[config.mk]
export PLATFORM = asap7
export DESIGN_NAME = img_fetch
export DESIGN_NICKNAME = d
export VERILOG_FILES = /design/src/rtl/img_fetch.sv
export SDC_FILE = /design/constraint.sdc
export NUM_CORES = 1
export LEC_CHECK = 0
export BUFFER_PORTS_ARGS = -buffer_cell BUFx4_ASAP7_75t_R
export CAP_MARGIN = 20
export CORE_AREA = 3 3 14.9 15.1
export CORNER = TC
export CTS_CLUSTER_SIZE = 24
export DETAILED_ROUTE_END_ITERATION = 8
export DIE_AREA = 0 0 17.9 18.1
export PLACE_DENSITY_LB_ADDON = 0.08
export SYNTH_ARGS = -nofsm -noshare
export SYNTH_HDL_FRONTEND = slang
export SYNTH_SLANG_ARGS = --single-unit
[constraint.sdc]
# times in ps, capacitances in fF
create_clock -name clk -period 600 [get_ports clk]
set_input_delay 60 -clock clk [delete_from_list [all_inputs] [get_ports clk]]
set_output_delay 60 -clock clk [all_outputs]
set_load 3 [all_outputs]
[src/rtl/img_fetch.sv]
`timescale 1ns/1ps
`default_nettype none
// ============================================================================
// Module   : img_fetch
// Purpose  : Raster-driven image fetcher. Converts the HDMI timing position
//            (cx, cy) into row-major image-memory reads and re-aligns the
//            returned pixels with a delayed copy of the screen position.
// Revision : 1.0 - initial release
// ============================================================================
module img_fetch #(
  parameter int                IMG_WIDTH   = 356,
  parameter int                IMG_HEIGHT  = 356,
  parameter int                X_OFFSET    = 0,
  parameter int                Y_OFFSET    = 0,
  parameter int                MEM_LATENCY = 2,
  parameter int                PIX_W       = 8,
  parameter int                ADDR_W      = 17,
  parameter logic [PIX_W-1:0]  BG_VALUE    = '0
) (
  input  logic              clk,
  input  logic              rst,
  input  logic [9:0]        cx,
  input  logic [9:0]        cy,
  output logic [ADDR_W-1:0] mem_addr,
  output logic              mem_rd_en,
  input  logic [PIX_W-1:0]  mem_data,
  output logic [PIX_W-1:0]  pix,
  output logic              pix_valid,
  output logic [9:0]        pix_cx,
  output logic [9:0]        pix_cy,
  output logic              frame_start
);

  // Counter is one bit wider than the address so the saturation value
  // W*H is representable even when it equals 2^ADDR_W.
  localparam int                CNT_W   = ADDR_W + 1;
  localparam logic [CNT_W-1:0]  CNT_MAX = CNT_W'(IMG_WIDTH * IMG_HEIGHT);
  // Delay from stage 0 to the output register: one slot for the address
  // register plus MEM_LATENCY slots while the memory answers.
  localparam int                DLY     = MEM_LATENCY + 1;
  localparam logic [10:0]       X_LO    = 11'(X_OFFSET);
  localparam logic [10:0]       Y_LO    = 11'(Y_OFFSET);

  // Window test by offset subtraction: a position left of/above the window
  // wraps to a value above 1024, so one unsigned compare covers both edges.
  logic [10:0] dx;
  logic [10:0] dy;
  logic        in_x;
  logic        in_y;

  assign dx   = {1'b0, cx} - X_LO;
  assign dy   = {1'b0, cy} - Y_LO;
  assign in_x = dx < 11'(IMG_WIDTH);
  assign in_y = dy < 11'(IMG_HEIGHT);

  logic       s0_vld;
  logic       s0_in_win;
  logic [9:0] s0_cx;
  logic [9:0] s0_cy;

  // Stage 0: capture the raster position and its window membership.
  // s0_vld keeps the reset value (0,0) from posing as a real frame origin.
  always_ff @(posedge clk or posedge rst) begin
    if (rst) begin
      s0_vld    <= 1'b0;
      s0_in_win <= 1'b0;
      s0_cx     <= '0;
      s0_cy     <= '0;
    end else begin
      s0_vld    <= 1'b1;
      s0_in_win <= in_x && in_y;
      s0_cx     <= cx;
      s0_cy     <= cy;
    end
  end

  logic             s0_origin;
  logic [CNT_W-1:0] addr_cnt;
  logic [CNT_W-1:0] cnt_base;
  logic             synced;
  logic             issue;

  // An origin restarts the count in the same cycle, so an in-window origin
  // reads address 0 directly; a saturated count issues nothing.
  assign s0_origin = s0_vld && (s0_cx == 10'd0) && (s0_cy == 10'd0);
  assign cnt_base  = s0_origin ? '0 : addr_cnt;
  assign issue     = s0_in_win && (synced || s0_origin) && (cnt_base < CNT_MAX);

  // Address generation: counter-based row-major addressing and frame sync.
  always_ff @(posedge clk or posedge rst) begin
    if (rst) begin
      addr_cnt  <= '0;
      synced    <= 1'b0;
      mem_addr  <= '0;
      mem_rd_en <= 1'b0;
    end else begin
      mem_rd_en <= issue;
      if (issue) begin
        mem_addr <= cnt_base[ADDR_W-1:0];
        addr_cnt <= cnt_base + CNT_W'(1);
      end else begin
        addr_cnt <= cnt_base;
      end
      if (s0_origin) begin
        synced <= 1'b1;
      end
    end
  end

  logic [DLY-1:0]       pipe_ok;
  logic [DLY-1:0]       pipe_fs;
  logic [DLY-1:0][9:0]  pipe_cx;
  logic [DLY-1:0][9:0]  pipe_cy;

  // Alignment pipeline: carries "a read was issued", the origin marker and
  // the position alongside the in-flight memory access.
  always_ff @(posedge clk or posedge rst) begin
    if (rst) begin
      pipe_ok <= '0;
      pipe_fs <= '0;
      pipe_cx <= '0;
      pipe_cy <= '0;
    end else begin
      pipe_ok[0] <= issue;
      pipe_fs[0] <= s0_origin;
      pipe_cx[0] <= s0_cx;
      pipe_cy[0] <= s0_cy;
      for (int i = 1; i < DLY; i++) begin
        pipe_ok[i] <= pipe_ok[i-1];
        pipe_fs[i] <= pipe_fs[i-1];
        pipe_cx[i] <= pipe_cx[i-1];
        pipe_cy[i] <= pipe_cy[i-1];
      end
    end
  end

  // Output stage: memory data only in slots that carry an issued read.
  always_ff @(posedge clk or posedge rst) begin
    if (rst) begin
      pix         <= BG_VALUE;
      pix_valid   <= 1'b0;
      pix_cx      <= '0;
      pix_cy      <= '0;
      frame_start <= 1'b0;
    end else begin
      pix         <= pipe_ok[DLY-1] ? mem_data : BG_VALUE;
      pix_valid   <= pipe_ok[DLY-1];
      pix_cx      <= pipe_cx[DLY-1];
      pix_cy      <= pipe_cy[DLY-1];
      frame_start <= pipe_fs[DLY-1];
    end
  end

endmodule
`default_nettype wire

[asap7_excerpts/config.mk]
# Some lines of asap7/config.mk
# The design's config.mk overrides what is set with ?=.
export DONT_USE_CELLS          = *x1p*_ASAP7* *xp*_ASAP7*
export DONT_USE_CELLS          += SDF* ICG*
export MIN_ROUTING_LAYER       ?= M2
export MIN_CLK_ROUTING_LAYER   ?= M4
export MAX_ROUTING_LAYER       ?= M7
[asap7_excerpts/tech.lef]
# Some lines of asap7/lef/asap7_tech_1x_201209.lef
LAYER M2
  TYPE ROUTING ;
  DIRECTION HORIZONTAL ;
  WIDTH 0.018 ;
  PITCH 0.045 0.036 ;
END M2
LAYER M3
  TYPE ROUTING ;
  DIRECTION VERTICAL ;
  PITCH 0.036 ;
  WIDTH 0.018 ;
END M3
LAYER M4
  TYPE ROUTING ;
  DIRECTION HORIZONTAL ;
  PITCH 0.048 ;
  WIDTH 0.024 ;
END M4
LAYER M5
  TYPE ROUTING ;
  DIRECTION VERTICAL ;
  PITCH 0.048 ;
  WIDTH 0.024 ;
END M5
LAYER M6
  TYPE ROUTING ;
  DIRECTION HORIZONTAL ;
  PITCH 0.064 ;
  WIDTH 0.032 ;
END M6
LAYER M7
  TYPE ROUTING ;
  DIRECTION VERTICAL ;
  PITCH 0.064 ;
  WIDTH 0.032 ;
  TYPE ROUTING ;
  DIRECTION VERTICAL ;
END M7
# Some lines of asap7/lef/asap7sc7p5t_28_R_1x_220121a.lef
SITE asap7sc7p5t
  CLASS CORE ;
  SIZE 0.054 BY 0.270 ;
END asap7sc7p5t
[asap7_excerpts/setRC.tcl]
# Some lines of asap7/setRC.tcl
# Resistance in kohm and capacitance in fF, per um of wire. Final timing uses extracted values instead.
set_layer_rc -layer M2 -resistance 4.62311E-02 -capacitance 1.84542E-01
set_layer_rc -layer M3 -resistance 3.63251E-02 -capacitance 1.53955E-01
set_layer_rc -layer M4 -resistance 2.03083E-02 -capacitance 1.89434E-01
set_layer_rc -layer M5 -resistance 1.93005E-02 -capacitance 1.71593E-01
set_layer_rc -layer M6 -resistance 1.18619E-02 -capacitance 1.76146E-01
set_layer_rc -layer M7 -resistance 1.25311E-02 -capacitance 1.47030E-01
set_wire_rc -signal -resistance 3.23151E-02 -capacitance 1.73323E-01
set_wire_rc -clock -resistance 5.13971E-02 -capacitance 1.44549E-01
[asap7_excerpts/cells.lib]
/* Excerpt of the cell library that the flow read, with its values unchanged. Cells: for some kinds
   of gate, the type with the most total area after synthesis (run 1). It also covers part of the
   worst setup path after layout (run 1). Some of that path's arcs have their delay table, in full.
   Units and nominal conditions, the same in each file, are given once. Everything else is left out.
   */
/* asap7/lib/NLDM/asap7sc7p5t_INVBUF_RVT_TT_nldm_220122.lib.gz */
library (asap7sc7p5t_INVBUF_RVT_TT_nldm_211120) {
  delay_model : table_lookup;
  capacitive_load_unit (1,ff);
  leakage_power_unit : "1pW";
  time_unit : "1ps";
  voltage_unit : "1V";
  nom_temperature : 25;
  nom_voltage : 0.7;
  operating_conditions (PVT_0P7V_25C) {
    process : 1;
    temperature : 25;
    voltage : 0.7;
  }
  lu_table_template (delay_template_7x7_x1) {
    variable_1 : input_net_transition;
    variable_2 : total_output_net_capacitance;
  }
  cell (INVx1_ASAP7_75t_R) {
    area : 0.04374;
    leakage_power () {
      value : 51.1588;
    }
    pin (Y) {
      direction : output;
      function : "!A";
    }
    pin (A) {
      direction : input;
      capacitance : 0.619928;
      rise_capacitance : 0.619928;
      fall_capacitance : 0.619647;
    }
  }
  cell (INVx2_ASAP7_75t_R) {
    area : 0.05832;
    pin (Y) {
      direction : output;
      function : "!A";
      timing () {
        related_pin : "A";
        timing_sense : negative_unate;
        timing_type : combinational;
        cell_fall (delay_template_7x7_x1) {
          index_1 ("5, 10, 20, 40, 80, 160, 320");
          index_2 ("1.44, 2.88, 5.76, 11.52, 23.04, 46.08, 92.16");
          values ( \
            "5.72438, 8.12161, 12.8499, 22.1735, 40.862, 78.2716, 153.012", \
            "7.30973, 9.83937, 14.5092, 23.8839, 42.5137, 79.938, 154.639", \
            "9.59509, 12.9774, 18.1067, 27.4291, 46.1422, 83.5147, 158.124", \
            "12.5998, 17.2747, 24.2315, 34.7631, 53.3924, 90.5851, 165.239", \
            "16.4394, 22.9061, 32.6405, 46.77, 67.9027, 104.956, 179.416", \
            "21.1929, 30.1373, 43.4081, 62.7872, 91.71, 134.283, 208.809", \
            "26.7563, 38.9331, 57.5861, 84.5454, 124.127, 182.486, 267.653" \
          );
        }
      }
    }
    pin (A) {
      direction : input;
      capacitance : 1.19281;
      rise_capacitance : 1.19281;
      fall_capacitance : 1.19161;
    }
  }
}
/* asap7/lib/NLDM/asap7sc7p5t_OA_RVT_TT_nldm_211120.lib.gz */
library (asap7sc7p5t_OA_RVT_TT_nldm_211120) {
  cell (OAI21x1_ASAP7_75t_R) {
    area : 0.11664;
    leakage_power () {
      value : 140.085;
    }
    pin (Y) {
      direction : output;
      function : "(!A1 * !A2) + (!B)";
    }
    pin (A1) {
      direction : input;
      capacitance : 1.1124;
      rise_capacitance : 1.1124;
      fall_capacitance : 1.09705;
    }
    pin (A2) {
      direction : input;
      capacitance : 0.952497;
      rise_capacitance : 0.952497;
      fall_capacitance : 0.952422;
    }
    pin (B) {
      direction : input;
      capacitance : 1.25069;
      rise_capacitance : 1.24855;
      fall_capacitance : 1.25069;
    }
  }
}
/* asap7/lib/NLDM/asap7sc7p5t_SEQ_RVT_TT_nldm_220123.lib */
library (asap7sc7p5t_SEQ_RVT_TT_nldm_220123) {
  cell (DFFASRHQNx1_ASAP7_75t_R) {
    area : 0.37908;
    leakage_power () {
      value : 288.555;
    }
    pin (QN) {
      direction : output;
      function : "IQN";
    }
    pin (CLK) {
      direction : input;
      capacitance : 0.462899;
      rise_capacitance : 0.462899;
      fall_capacitance : 0.461096;
    }
    pin (D) {
      direction : input;
      capacitance : 0.561679;
      rise_capacitance : 0.561679;
      fall_capacitance : 0.558755;
    }
    pin (RESETN) {
      direction : input;
      capacitance : 0.73979;
      rise_capacitance : 0.73979;
      fall_capacitance : 0.737324;
    }
    pin (SETN) {
      direction : input;
      capacitance : 1.07945;
      rise_capacitance : 1.07724;
      fall_capacitance : 1.07945;
    }
    ff (IQN,IQNN) {
      clear : "!SETN";
      clocked_on : "CLK";
      next_state : "!D";
      preset : "!RESETN";
    }
  }
}
/* asap7/lib/NLDM/asap7sc7p5t_SIMPLE_RVT_TT_nldm_211120.lib.gz */
library (asap7sc7p5t_SIMPLE_RVT_TT_nldm_211120) {
  lu_table_template (delay_template_7x7_x1) {
    variable_1 : input_net_transition;
    variable_2 : total_output_net_capacitance;
  }
  cell (AND2x2_ASAP7_75t_R) {
    area : 0.08748;
    leakage_power () {
      value : 149.786;
    }
    pin (Y) {
      direction : output;
      function : "(A * B)";
    }
    pin (A) {
      direction : input;
      capacitance : 0.483326;
      rise_capacitance : 0.483326;
      fall_capacitance : 0.470103;
    }
    pin (B) {
      direction : input;
      capacitance : 0.526322;
      rise_capacitance : 0.526025;
      fall_capacitance : 0.526322;
    }
  }
  cell (AND3x1_ASAP7_75t_R) {
    area : 0.08748;
    pin (Y) {
      direction : output;
      function : "(A * B * C)";
      timing () {
        related_pin : "C";
        timing_sense : positive_unate;
        timing_type : combinational;
        cell_fall (delay_template_7x7_x1) {
          index_1 ("5, 10, 20, 40, 80, 160, 320");
          index_2 ("0.72, 1.44, 2.88, 5.76, 11.52, 23.04, 46.08");
          values ( \
            "15.2217, 17.9227, 22.8361, 32.3047, 51.0386, 88.4037, 163.031", \
            "17.0598, 19.7513, 24.6789, 34.1354, 52.8242, 90.1979, 164.866", \
            "20.4921, 23.1757, 28.1149, 37.596, 56.3429, 93.7186, 168.351", \
            "25.9776, 28.7748, 33.8401, 43.3522, 62.1222, 99.5001, 174.129", \
            "33.5416, 36.483, 41.5734, 51.1135, 69.9449, 107.366, 182.001", \
            "43.6568, 46.8735, 52.1871, 61.8455, 80.6515, 118.115, 192.813", \
            "57.1916, 60.8755, 66.6782, 76.5294, 95.3139, 132.64, 207.373" \
          );
        }
      }
    }
    pin (A) {
      direction : input;
      capacitance : 0.589755;
      rise_capacitance : 0.589102;
      fall_capacitance : 0.589755;
    }
    pin (B) {
      direction : input;
      capacitance : 0.553015;
      rise_capacitance : 0.553015;
      fall_capacitance : 0.541101;
    }
    pin (C) {
      direction : input;
      capacitance : 0.55229;
      rise_capacitance : 0.55229;
      fall_capacitance : 0.539277;
    }
  }
  cell (OR3x1_ASAP7_75t_R) {
    area : 0.08748;
    leakage_power () {
      value : 98.7865;
    }
    pin (Y) {
      direction : output;
      function : "(A) + (B) + (C)";
    }
    pin (A) {
      direction : input;
      capacitance : 0.591509;
      rise_capacitance : 0.591509;
      fall_capacitance : 0.589412;
    }
    pin (B) {
      direction : input;
      capacitance : 0.553062;
      rise_capacitance : 0.541743;
      fall_capacitance : 0.553062;
    }
    pin (C) {
      direction : input;
      capacitance : 0.553348;
      rise_capacitance : 0.540973;
      fall_capacitance : 0.553348;
    }
  }
}
Use of the excerpt's cells after synthesis (run 1):

Instances and area
* DFFASRHQNx1: number 154, area 58.378 um^2
* INVx1: number 141, area 6.167 um^2
* OAI21x1: number 15, area 1.750 um^2
* OR3x1: number 19, area 1.662 um^2
* AND2x2: number 16, area 1.400 um^2
* AND3x1: number 7, area 0.612 um^2
* INVx2: number 2, area 0.117 um^2
* other types (22): number 86, area 9.317 um^2
* all cells: number 440, area 79.403 um^2

Worst setup path after layout (run 1), arc by arc:

Extracted parasitics: loads include the wires, and delays are computed at the effective capacitance, not at the whole load.

* path kind: flip-flop to flip-flop
* launch clock arrival: 83.5 ps

Arc by arc
* DFFASRHQNx1: pins CLK to QN, edge in and out rise to fall, wire delay to the input 0.0 ps, slew at the input 14.9 ps, load 1.36 fF, arc delay 60.8 ps
* AND4x1: pins D to Y, edge in and out fall to fall, wire delay to the input 0.1 ps, slew at the input 26.8 ps, load 1.69 fF, arc delay 26.9 ps
* AND3x1: pins C to Y, edge in and out fall to fall, wire delay to the input 0.4 ps, slew at the input 15.5 ps, load 8.11 fF, arc delay 43.2 ps
* NAND3x2: pins A to Y, edge in and out fall to rise, wire delay to the input 0.8 ps, slew at the input 61.1 ps, load 5.91 fF, arc delay 37.7 ps
* AO31x2: pins A1 to Y, edge in and out rise to rise, wire delay to the input 0.4 ps, slew at the input 42.8 ps, load 26.75 fF, arc delay 79.4 ps
* INVx2: pins A to Y, edge in and out rise to fall, wire delay to the input 7.4 ps, slew at the input 132.2 ps, load 21.13 fF, arc delay 75.9 ps
* AO221x1: pins B1 to Y, edge in and out fall to fall, wire delay to the input 7.1 ps, slew at the input 111.6 ps, load 1.45 fF, arc delay 52.7 ps
* OAI21x1: pins B to Y, edge in and out fall to rise, wire delay to the input 0.1 ps, slew at the input 19.2 ps, load 0.64 fF, arc delay 9.6 ps

* arrival: 486.2 ps
* required time: 661.4 ps
* path slack: 175.3 ps

==> results of run 1 <==
-- area by class of cell --
type                       count  share of cell area (%)
sequential                   154                    55.8
multi-input combinational    132                    13.2
timing repair buffer         125                    10.9
tie                          155                    6.48
inverter                     143                    6.05
clock buffer                  25                    4.40
tap                           86                    2.40
clock inverter                 7                   0.780
-- timing repair --
action	CTS	global route
hold endpoints to repair	20	23
setup buffers	0	0
hold buffers	24	23
-- cells in the mapped netlist, types with 5 or more instances --
cell / n / share of area (%)
OA21x2: 5 / 0.64
DFFASRHQNx1: 154 / 74
OR5x1: 7 / 1.0
NAND2x1: 7 / 0.77
NOR2x1: 10 / 1.1
INVx1: 141 / 7.8
AO21x1: 11 / 1.2
XNOR2x2: 5 / 1.0
AND3x1: 7 / 0.77
AND2x2: 16 / 1.8
OA211x2: 5 / 0.73
AND4x1: 8 / 1.0
OAI21x1: 15 / 2.2
OR3x1: 19 / 2.1
-- kinds of logic (layout without fill, tap and decap cells) --
kind of cell / Yosys count / count (layout) / synth area share, %
buf+inv: 153 / 300 / 9.05
other cells: 1 / 155 / 0.0551
flops: 154 / 154 / 73.5
xor+xnor: 8 / 8 / 1.67
simple gates: 83 / 83 / 9.95
compound gates: 41 / 41 / 5.75
-- sequential cells by signal (all words and copies together), names as in the netlist, 3 cells and up --
| register | flops |
|---|---|
| pipe_ok | 3 |
| pipe_fs | 3 |
| s0_cy | 10 |
| pix_cy | 10 |
| pipe_cx | 30 |
| addr_cnt | 18 |
| pipe_cy | 30 |
| s0_cx | 10 |
| mem_addr | 17 |
| pix | 8 |
| pix_cx | 10 |
-- power breakdown --
group	internal [W]	total [W]	switching [W]
logic	0.0000138	0.0000355	0.0000217
registers	0.000223	0.000227	0.00000379
clock network	0.000161	0.000274	0.000113
-- per-layer routing --
layer  vias up  track usage [%]  wire [um]
M1        1719                -          -
M2        2500             9.66        420
M5           0             1.77         68
M7           -                0          0
M3         272             10.3        687
M4          47             3.25        169
M6           0                0          0
-- final timing paths --
| path | startpoint | end | cells after the start |
|---|---|---|---|
| worst max-delay path | s0_cx[6]$_DFF_PP0_ | addr_cnt[13]$_DFF_PP0_ | 7 |
| worst min-delay path | mem_data[1] | pix[1]$_DFF_PP0_ | 2 |
| worst max register to register | s0_cx[6]$_DFF_PP0_ | addr_cnt[13]$_DFF_PP0_ | 7 |
| worst min register to register | pipe_cy[15]$_DFF_PP0_ | pipe_cy[25]$_DFF_PP0_ | 1 |
| max in group asynchronous | rst | mem_addr[10]$_DFFE_PP0P_ | 3 |
| min in group asynchronous | rst | pipe_ok[1]$_DFF_PP0_ | 2 |
-- per-stage QoR --
step	hold WS (ps)	worst slack, ps	util (%)	instance area [um2]	instances
after global routing	0.133	162	76.2	105	827
after CTS	0.0239	184	75.0	103	804
final	5.66	175	76.2	105	827
after floorplan	46.6	122	-	86.1	594
after global placement	46.6	192	69.8	95.8	748
after detailed placement	46.9	186	69.8	95.8	748
==> results.sh, run 1 <==
export IMPL_num_rows=43
export IMPL_drive_gt1_share_pct=26.3
export IMPL_ff_latch_area_um2=58.4
export IMPL_grt_overflow_total=0
export IMPL_num_vias=4538
export IMPL_io_pins=78
export IMPL_fin_crit_ps=425
export IMPL_path_cells="AND4x1 -> AND3x1 -> NAND3x2 -> AO31x2 -> INVx2 -> AO221x1 -> OAI21x1"
export IMPL_worstPathMaxFanout=34
export IMPL_slew_headroom_pct=12.8
export IMPL_coreArea_um2=137
export IMPL_multi_input_area_um2=13.8
export IMPL_numCtsBuffers=17
export IMPL_cts_sinks=154
export IMPL_endpoint_kind="flop"
export IMPL_synth_cell_type_count=29
export IMPL_via_per_inst=5.49
export IMPL_die_area_um2=324
export IMPL_cts_max_level=4
export IMPL_yosys_most_used_dff="DFFASRHQNx1"
export IMPL_place_gp_congestion=0.515
export IMPL_ant_nets=0
export IMPL_antenna_cells=0
export IMPL_drc_errors=0
export IMPL_finalHoldViolations=0
export IMPL_most_common_layout_cells="TIEHIx1 (155), DFFASRHQNx1 (154), INVx1 (140), BUFx4 (78), BUFx2 (50)"
export IMPL_grt_pass1_wl_um=2100
export IMPL_syn_inst=440
export IMPL_port_buffers=77
export IMPL_finalPower_w=0.000537
export IMPL_arrival_ps=486
export IMPL_crit_family="compound AO/OA/AOI/OAI gates"
export IMPL_die_x_um=17.9
export IMPL_grt_util_all_layers_pct=5.08
export IMPL_yosysWarnings=1
export IMPL_cp_required_ps=661
export IMPL_setup_viol=0
export IMPL_slowest_delay_ps=79
export IMPL_clock_root_buffer="BUFx4"
export IMPL_die_y_um=18.1
export IMPL_maxCapViolations=0
export IMPL_fin_skew_ps=5.93
export IMPL_nNetsFinal=758
export IMPL_rsz0062_at_grt="false"
export IMPL_p_leak_nw=69.3
export IMPL_clockBufferDepth=2
export IMPL_worst_setup_path_type="flop to flop"
export IMPL_start_util_pct=57.8
export IMPL_hpwl_um=942
export IMPL_synthToLayoutAreaGrowth_pct=31.8
export IMPL_drtIter0Drc=190
export IMPL_slew_viol_final=0
export IMPL_mostFrequentLayoutCell="TIEHIx1"
export IMPL_routed_wl_um=1350
export IMPL_p_per_area_nw_per_um2=5130
export IMPL_async_flop_share_pct=100
export IMPL_rrSetupSlack_ps=175
export IMPL_cp_num_buf_inv=1
export IMPL_fin_crit_sh_pct=70.8
export IMPL_syn_area_um2=79.4
export IMPL_hp_class="primary input to flop"
export IMPL_finalSetupTns_ps=0
export IMPL_grt_pass1_vias=4229
export IMPL_status="complete, no violations"
export IMPL_peakVddDrop_uv=2560
export IMPL_max_freq_ghz=2.35
export IMPL_cp_slowest_cell="AO31x2"
export IMPL_clock_latency_ps=84
export IMPL_grt_start_max_net_pins=100
export IMPL_synth_seq_cells=154
export IMPL_syn_area_per_cell_um2=0.180
export IMPL_synth_seq_area_share_pct=73.5
export IMPL_worst_pin_slew_ps=279
export IMPL_clkTransAtPathRegs_ps=15
export IMPL_fillers=604
export IMPL_cts_resized=0
export IMPL_worstSetupStartpointType="flop"
export IMPL_first_pass_iters=4
export IMPL_cts_tree="built"
export IMPL_post_drt_wl_per_cell_um=1.63
No activity file was read; power rests on OpenSTA's default activity.
==> run 2, diff against run 1 <==
Clock period 600 ps to 410 ps, I/O delays scaled along.
==> results.sh, run 2 (synthesized netlist as in run 1, its figures left out) <==
export IMPL_post_drt_wl_per_cell_um=1.61
export IMPL_rsz0062_at_grt="false"
export IMPL_hp_class="primary input to asynchronous set/reset pin"
export IMPL_critPathLaunch="s0_cx[1]$_DFF_PP0_"
export IMPL_synthToLayoutAreaGrowth_pct=34.9
export IMPL_cts_tree="built"
export IMPL_worstSetupStartpointType="flop"
export IMPL_status="complete, no violations"
export IMPL_worst_pin_slew_ps=181
export IMPL_clock_latency_ps=84
export IMPL_p_per_area_nw_per_um2=7260
export IMPL_p_leak_nw=71.9
export IMPL_arrival_ps=434
export IMPL_slew_viol_final=0
export IMPL_routed_wl_um=1390
export IMPL_fillers=608
export IMPL_antenna_cells=0
export IMPL_drive_gt1_share_pct=29.5
export IMPL_finalWorstSetupSlack_ps=39.4
export IMPL_most_common_layout_cells="TIEHIx1 (155), DFFASRHQNx1 (154), INVx1 (140), BUFx4 (78), BUFx2 (78)"
export IMPL_grt_util_all_layers_pct=5.43
export IMPL_clockBufferDepth=2
export IMPL_worst_setup_path_type="flop to flop"
export IMPL_slew_headroom_pct=43.4
export IMPL_drtIter0Drc=188
export IMPL_postCtsSetupRepairBufs=0
export IMPL_reg_largest_list="pipe_cx (30), pipe_cy (30), addr_cnt (18)"
export IMPL_io_pins=78
export IMPL_maxCapViolations=0
export IMPL_hpwl_um=978
export IMPL_die_area_um2=324
export IMPL_grt_pass1_vias=4536
export IMPL_fin_crit_sh_pct=90.4
export IMPL_pre_cts_ws_ps=49.9
export IMPL_grt_overflow_total=0
export IMPL_dp_cells=751
export IMPL_cts_max_level=4
export IMPL_worstPathMaxFanout=24
export IMPL_fin_crit_ps=371
export IMPL_die_x_um=17.9
export IMPL_finalSetupTns_ps=0
export IMPL_via_per_inst=5.45
export IMPL_coreArea_um2=137
export IMPL_stdcell_count=861
export IMPL_peakVddDrop_uv=3240
export IMPL_ant_nets=0
export IMPL_use_m4_pct=3.22
export IMPL_place_gp_congestion=0.527
export IMPL_start_util_pct=57.8
export IMPL_num_rows=43
export IMPL_fin_skew_ps=5.43
export IMPL_num_vias=4695
export IMPL_clock_root_buffer="BUFx4"
export IMPL_nNetsFinal=792
export IMPL_busiest_layer="M3"
export IMPL_finalHoldViolations=0
export IMPL_r2r_start="s0_cx[1]$_DFF_PP0_"
export IMPL_grt_pass1_wl_um=2260
export IMPL_drc_errors=0
export IMPL_clkTransAtPathRegs_ps=16
export IMPL_mostFrequentLayoutCell="TIEHIx1"
export IMPL_ff_latch_area_um2=58.4
export IMPL_die_y_um=18.1
export IMPL_port_buffers=77
export IMPL_setup_viol=0
export IMPL_max_freq_ghz=2.70
export IMPL_multi_input_area_um2=13.8
export IMPL_numCtsBuffers=17
export IMPL_use_m3_pct=10.9
export IMPL_first_pass_iters=4
export IMPL_cts_sinks=154
export IMPL_cp_required_ps=473
export IMPL_grt_start_max_net_pins=97
export IMPL_grtUsagem2_pct=10.4
export IMPL_endpoint_kind="flop"
run 2: changes by cell type in the layout (fill, tap and decap cells not counted), sizes merged:
cell	delta
INV	+5
BUF	+29
run 2: through the flow:
stage / util [%] / hold WS, ps / total power [W] / area (um2)
after floorplan: - / 30.6 / 0.000366 / 86.2
after global placement: 70.0 / 46.6 / 0.000383 / 96.2
after detailed placement: 70.0 / 46.9 / 0.000383 / 96.2
after CTS: 77.7 / 0.171 / 0.000781 / 107
after global routing: 78.0 / 6.01 / 0.000801 / 107
final: 78.0 / 9.31 / 0.000778 / 107
run 2: layer usage:
metal	routed length, um	vias up
M5	57	0
M1	-	1787
M6	0	0
M2	446	2550
M4	183	60
M3	697	298
M7	0	-
run 2: path summary, 6_finish.rpt:
kind / end / slack [ps] / depth (start not counted)
max in group asynchronous: addr_cnt[4]$_DFF_PP0_ / 278 / 5
setup / recovery: addr_cnt[5]$_DFF_PP0_ / 39 / 7
setup reg to reg: addr_cnt[5]$_DFF_PP0_ / 39 / 7
hold / removal: pix[0]$_DFF_PP0_ / 9 / 4
hold reg to reg: pipe_cx[25]$_DFF_PP0_ / 42 / 1
min in group clk: pix[4]$_DFF_PP0_ / 17 / 4
run 2: cell type report:
type / instances / share of cell area, %
Sequential cell: 154 / 54.5
Clock buffer: 20 / 3.69
Tap cell: 86 / 2.34
Tie cell: 155 / 6.33
Clock inverter: 12 / 1.18
Timing Repair Buffer: 159 / 13.1
Inverter: 143 / 5.91
Multi-Input combinational cell: 132 / 12.9
run 2: critical path, cell delays in order (launching register included):
cell         delay [ps]
DFFASRHQNx1          60
AND4x1               38
AND3x1               58
NAND3x2              30
AO31x2               41
INVx2                60
AO21x1               29
OA211x2              26
run 2: power breakdown:
group | switching (W) | internal (W)
Clock | 0.000175 | 0.000213
Combinational | 0.0000332 | 0.0000242
Sequential | 0.00000554 | 0.000326
run 2: repair_timing:
action / CTS / global route
resized for setup: 0 / 0
hold endpoints to repair: 51 / 5
hold buffers: 73 / 5
==> run 3, diff against run 2 <==
Settings changed: CORE_AREA 3 3 14.9 15.1 to 1 1 12.9 13.1, CTS_BUF_LIST set to BUFx16f_ASAP7_75t_R, DIE_AREA 0 0 17.9 18.1 to 0 0 13.9 14.1.
==> results.sh, run 3 (synthesized netlist as in run 1, its figures left out) <==
export IMPL_cp_num_buf_inv=1
export IMPL_num_rows=44
export IMPL_port_buffers=77
export IMPL_finalSetupTns_ps=0
export IMPL_fin_crit_sh_pct=88.2
export IMPL_mostFrequentLayoutCell="TIEHIx1"
export IMPL_r2r_start="s0_cx[1]$_DFF_PP0_"
export IMPL_arrival_ps=401
export IMPL_num_vias=4429
export IMPL_cts_tree="built"
export IMPL_worstPathMaxFanout=33
export IMPL_crit_family="simple AND/OR/NAND/NOR gates"
export IMPL_fin_skew_ps=6.39
export IMPL_fin_crit_ps=362
export IMPL_worst_pin_slew_ps=133
export IMPL_stdcell_area_um2=104
export IMPL_drtIter0Drc=138
export IMPL_setup_viol=0
export IMPL_rrSetupSlack_ps=48
export IMPL_ant_nets=0
export IMPL_die_y_um=14.1
export IMPL_cts_max_level=4
export IMPL_grt_util_all_layers_pct=7.87
export IMPL_cts_resized=0
export IMPL_status="complete, no violations"
export IMPL_cp_required_ps=449
export IMPL_antenna_cells=0
export IMPL_drc_errors=0
export IMPL_die_x_um=13.9
export IMPL_first_pass_iters=3
export IMPL_peakVddDrop_uv=3610
export IMPL_reg2reg_depth=7
export IMPL_worstSetupStartpointType="flop"
export IMPL_hpwl_um=812
export IMPL_numCtsBuffers=17
export IMPL_clock_latency_ps=60
export IMPL_slew_viol_final=0
export IMPL_max_freq_ghz=2.76
export IMPL_placed_area_um2=96.2
export IMPL_io_pins=78
export IMPL_grt_pass1_vias=4237
export IMPL_cp_slowest_cell="DFFASRHQNx1"
export IMPL_most_common_layout_cells="TIEHIx1 (155), DFFASRHQNx1 (154), INVx1 (143), BUFx4 (77), BUFx2 (20)"
export IMPL_worstReg2RegEnd="addr_cnt[15]$_DFF_PP0_"
export IMPL_routed_wl_um=1150
export IMPL_slowest_delay_ps=59
export IMPL_maxCapViolations=0
export IMPL_post_drt_wl_per_cell_um=1.43
export IMPL_cts_sinks=154
export IMPL_hp_class="primary input to flop"
export IMPL_p_leak_nw=70.6
export IMPL_nNetsFinal=734
export IMPL_start_util_pct=56.5
export IMPL_clkTransAtPathRegs_ps=11
export IMPL_grt_pass1_wl_um=1950
export IMPL_finalHoldViolations=0
export IMPL_grt_start_max_net_pins=55
export IMPL_clockBufferDepth=2
export IMPL_grt_overflow_total=0
export IMPL_place_gp_congestion=0.535
export IMPL_coreArea_um2=140
export IMPL_endpoint_kind="flop"
export IMPL_cp_num_cells=7
export IMPL_critPathLaunch="s0_cx[1]$_DFF_PP0_"
export IMPL_p_per_area_nw_per_um2=8300
export IMPL_drive_gt1_share_pct=23.4
export IMPL_slew_headroom_pct=58.6
export IMPL_worst_setup_path_type="flop to flop"
export IMPL_endpoint="addr_cnt[15]$_DFF_PP0_"
export IMPL_die_area_um2=196
export IMPL_rsz0062_at_grt="false"
export IMPL_via_per_inst=5.50
export IMPL_clock_root_buffer="BUFx16f"
export IMPL_synthToLayoutAreaGrowth_pct=31.2
export IMPL_reg_largest_list="pipe_cx (30), pipe_cy (30), addr_cnt (18)"
export IMPL_path_cells="AND4x1 -> AND3x1 -> NAND3x2 -> AO31x2 -> BUFx6f -> OR5x1 -> XNOR2x2"
run 3: report_power, final:
group | internal (W) | switching (W)
registers | 0.000328 | 0.00000543
logic | 0.0000172 | 0.0000304
clock network | 0.000295 | 0.000189
run 3: repair_timing:
item,CTS,global route
hold buffers,20,0
setup buffers,0,0
hold endpoints to repair,20,0
run 3: worst min-delay path by stage:
stage	from	to	slack, ps	cells after the start
final	cy[1]	s0_cy[1]$_DFF_PP0_	8	2
after global routing	cy[5]	s0_cy[5]$_DFF_PP0_	7	2
after CTS	cy[1]	s0_cy[1]$_DFF_PP0_	6	2
after detailed placement	pipe_cx[6]$_DFF_PP0_	pipe_cx[16]$_DFF_PP0_	47	1
after global placement	pipe_cx[16]$_DFF_PP0_	pipe_cx[26]$_DFF_PP0_	47	1
after floorplan	cx[0]	s0_cx[0]$_DFF_PP0_	31	0
run 3: cell type report:
class / count / area [um2]
Sequential cell: 154 / 58.4
Fill cell: 667 / 36.3
Multi-Input combinational cell: 132 / 13.8
Timing Repair Buffer: 101 / 9.84
Tie cell: 155 / 6.78
Inverter: 143 / 6.33
Clock buffer: 17 / 5.45
Tap cell: 88 / 2.57
Clock inverter: 15 / 1.06
run 3: metal layers:
| layer | part of all wire [%] | global-route usage [%] | vias up | wire (um) |
|---|---|---|---|---|
| M2 | 35 | 16.4 | 2480 | 405 |
| M3 | 53 | 16.2 | 224 | 603 |
| M4 | 8.3 | 3.06 | 52 | 95 |
| M5 | 3.7 | 3.21 | 0 | 42 |
| M7 | 0 | 0 | - | 0 |
| M6 | 0 | 0 | 0 | 0 |
| M1 | - | - | 1673 | - |
run 3: per-stage QoR:
| stage | std cells | power, W | hold slack [ps] | util, % | worst slack (ps) |
|---|---|---|---|---|---|
| after floorplan | 594 | 0.000366 | 30.6 | - | 104 |
| after global placement | 753 | 0.000382 | 46.6 | 68.5 | 68.9 |
| after detailed placement | 753 | 0.000383 | 46.9 | 68.5 | 61.6 |
| after CTS | 805 | 0.000870 | 5.96 | 74.2 | 58.5 |
| after global routing | 805 | 0.000888 | 6.77 | 74.2 | 44.4 |
| final | 805 | 0.000865 | 7.66 | 74.2 | 48.2 |
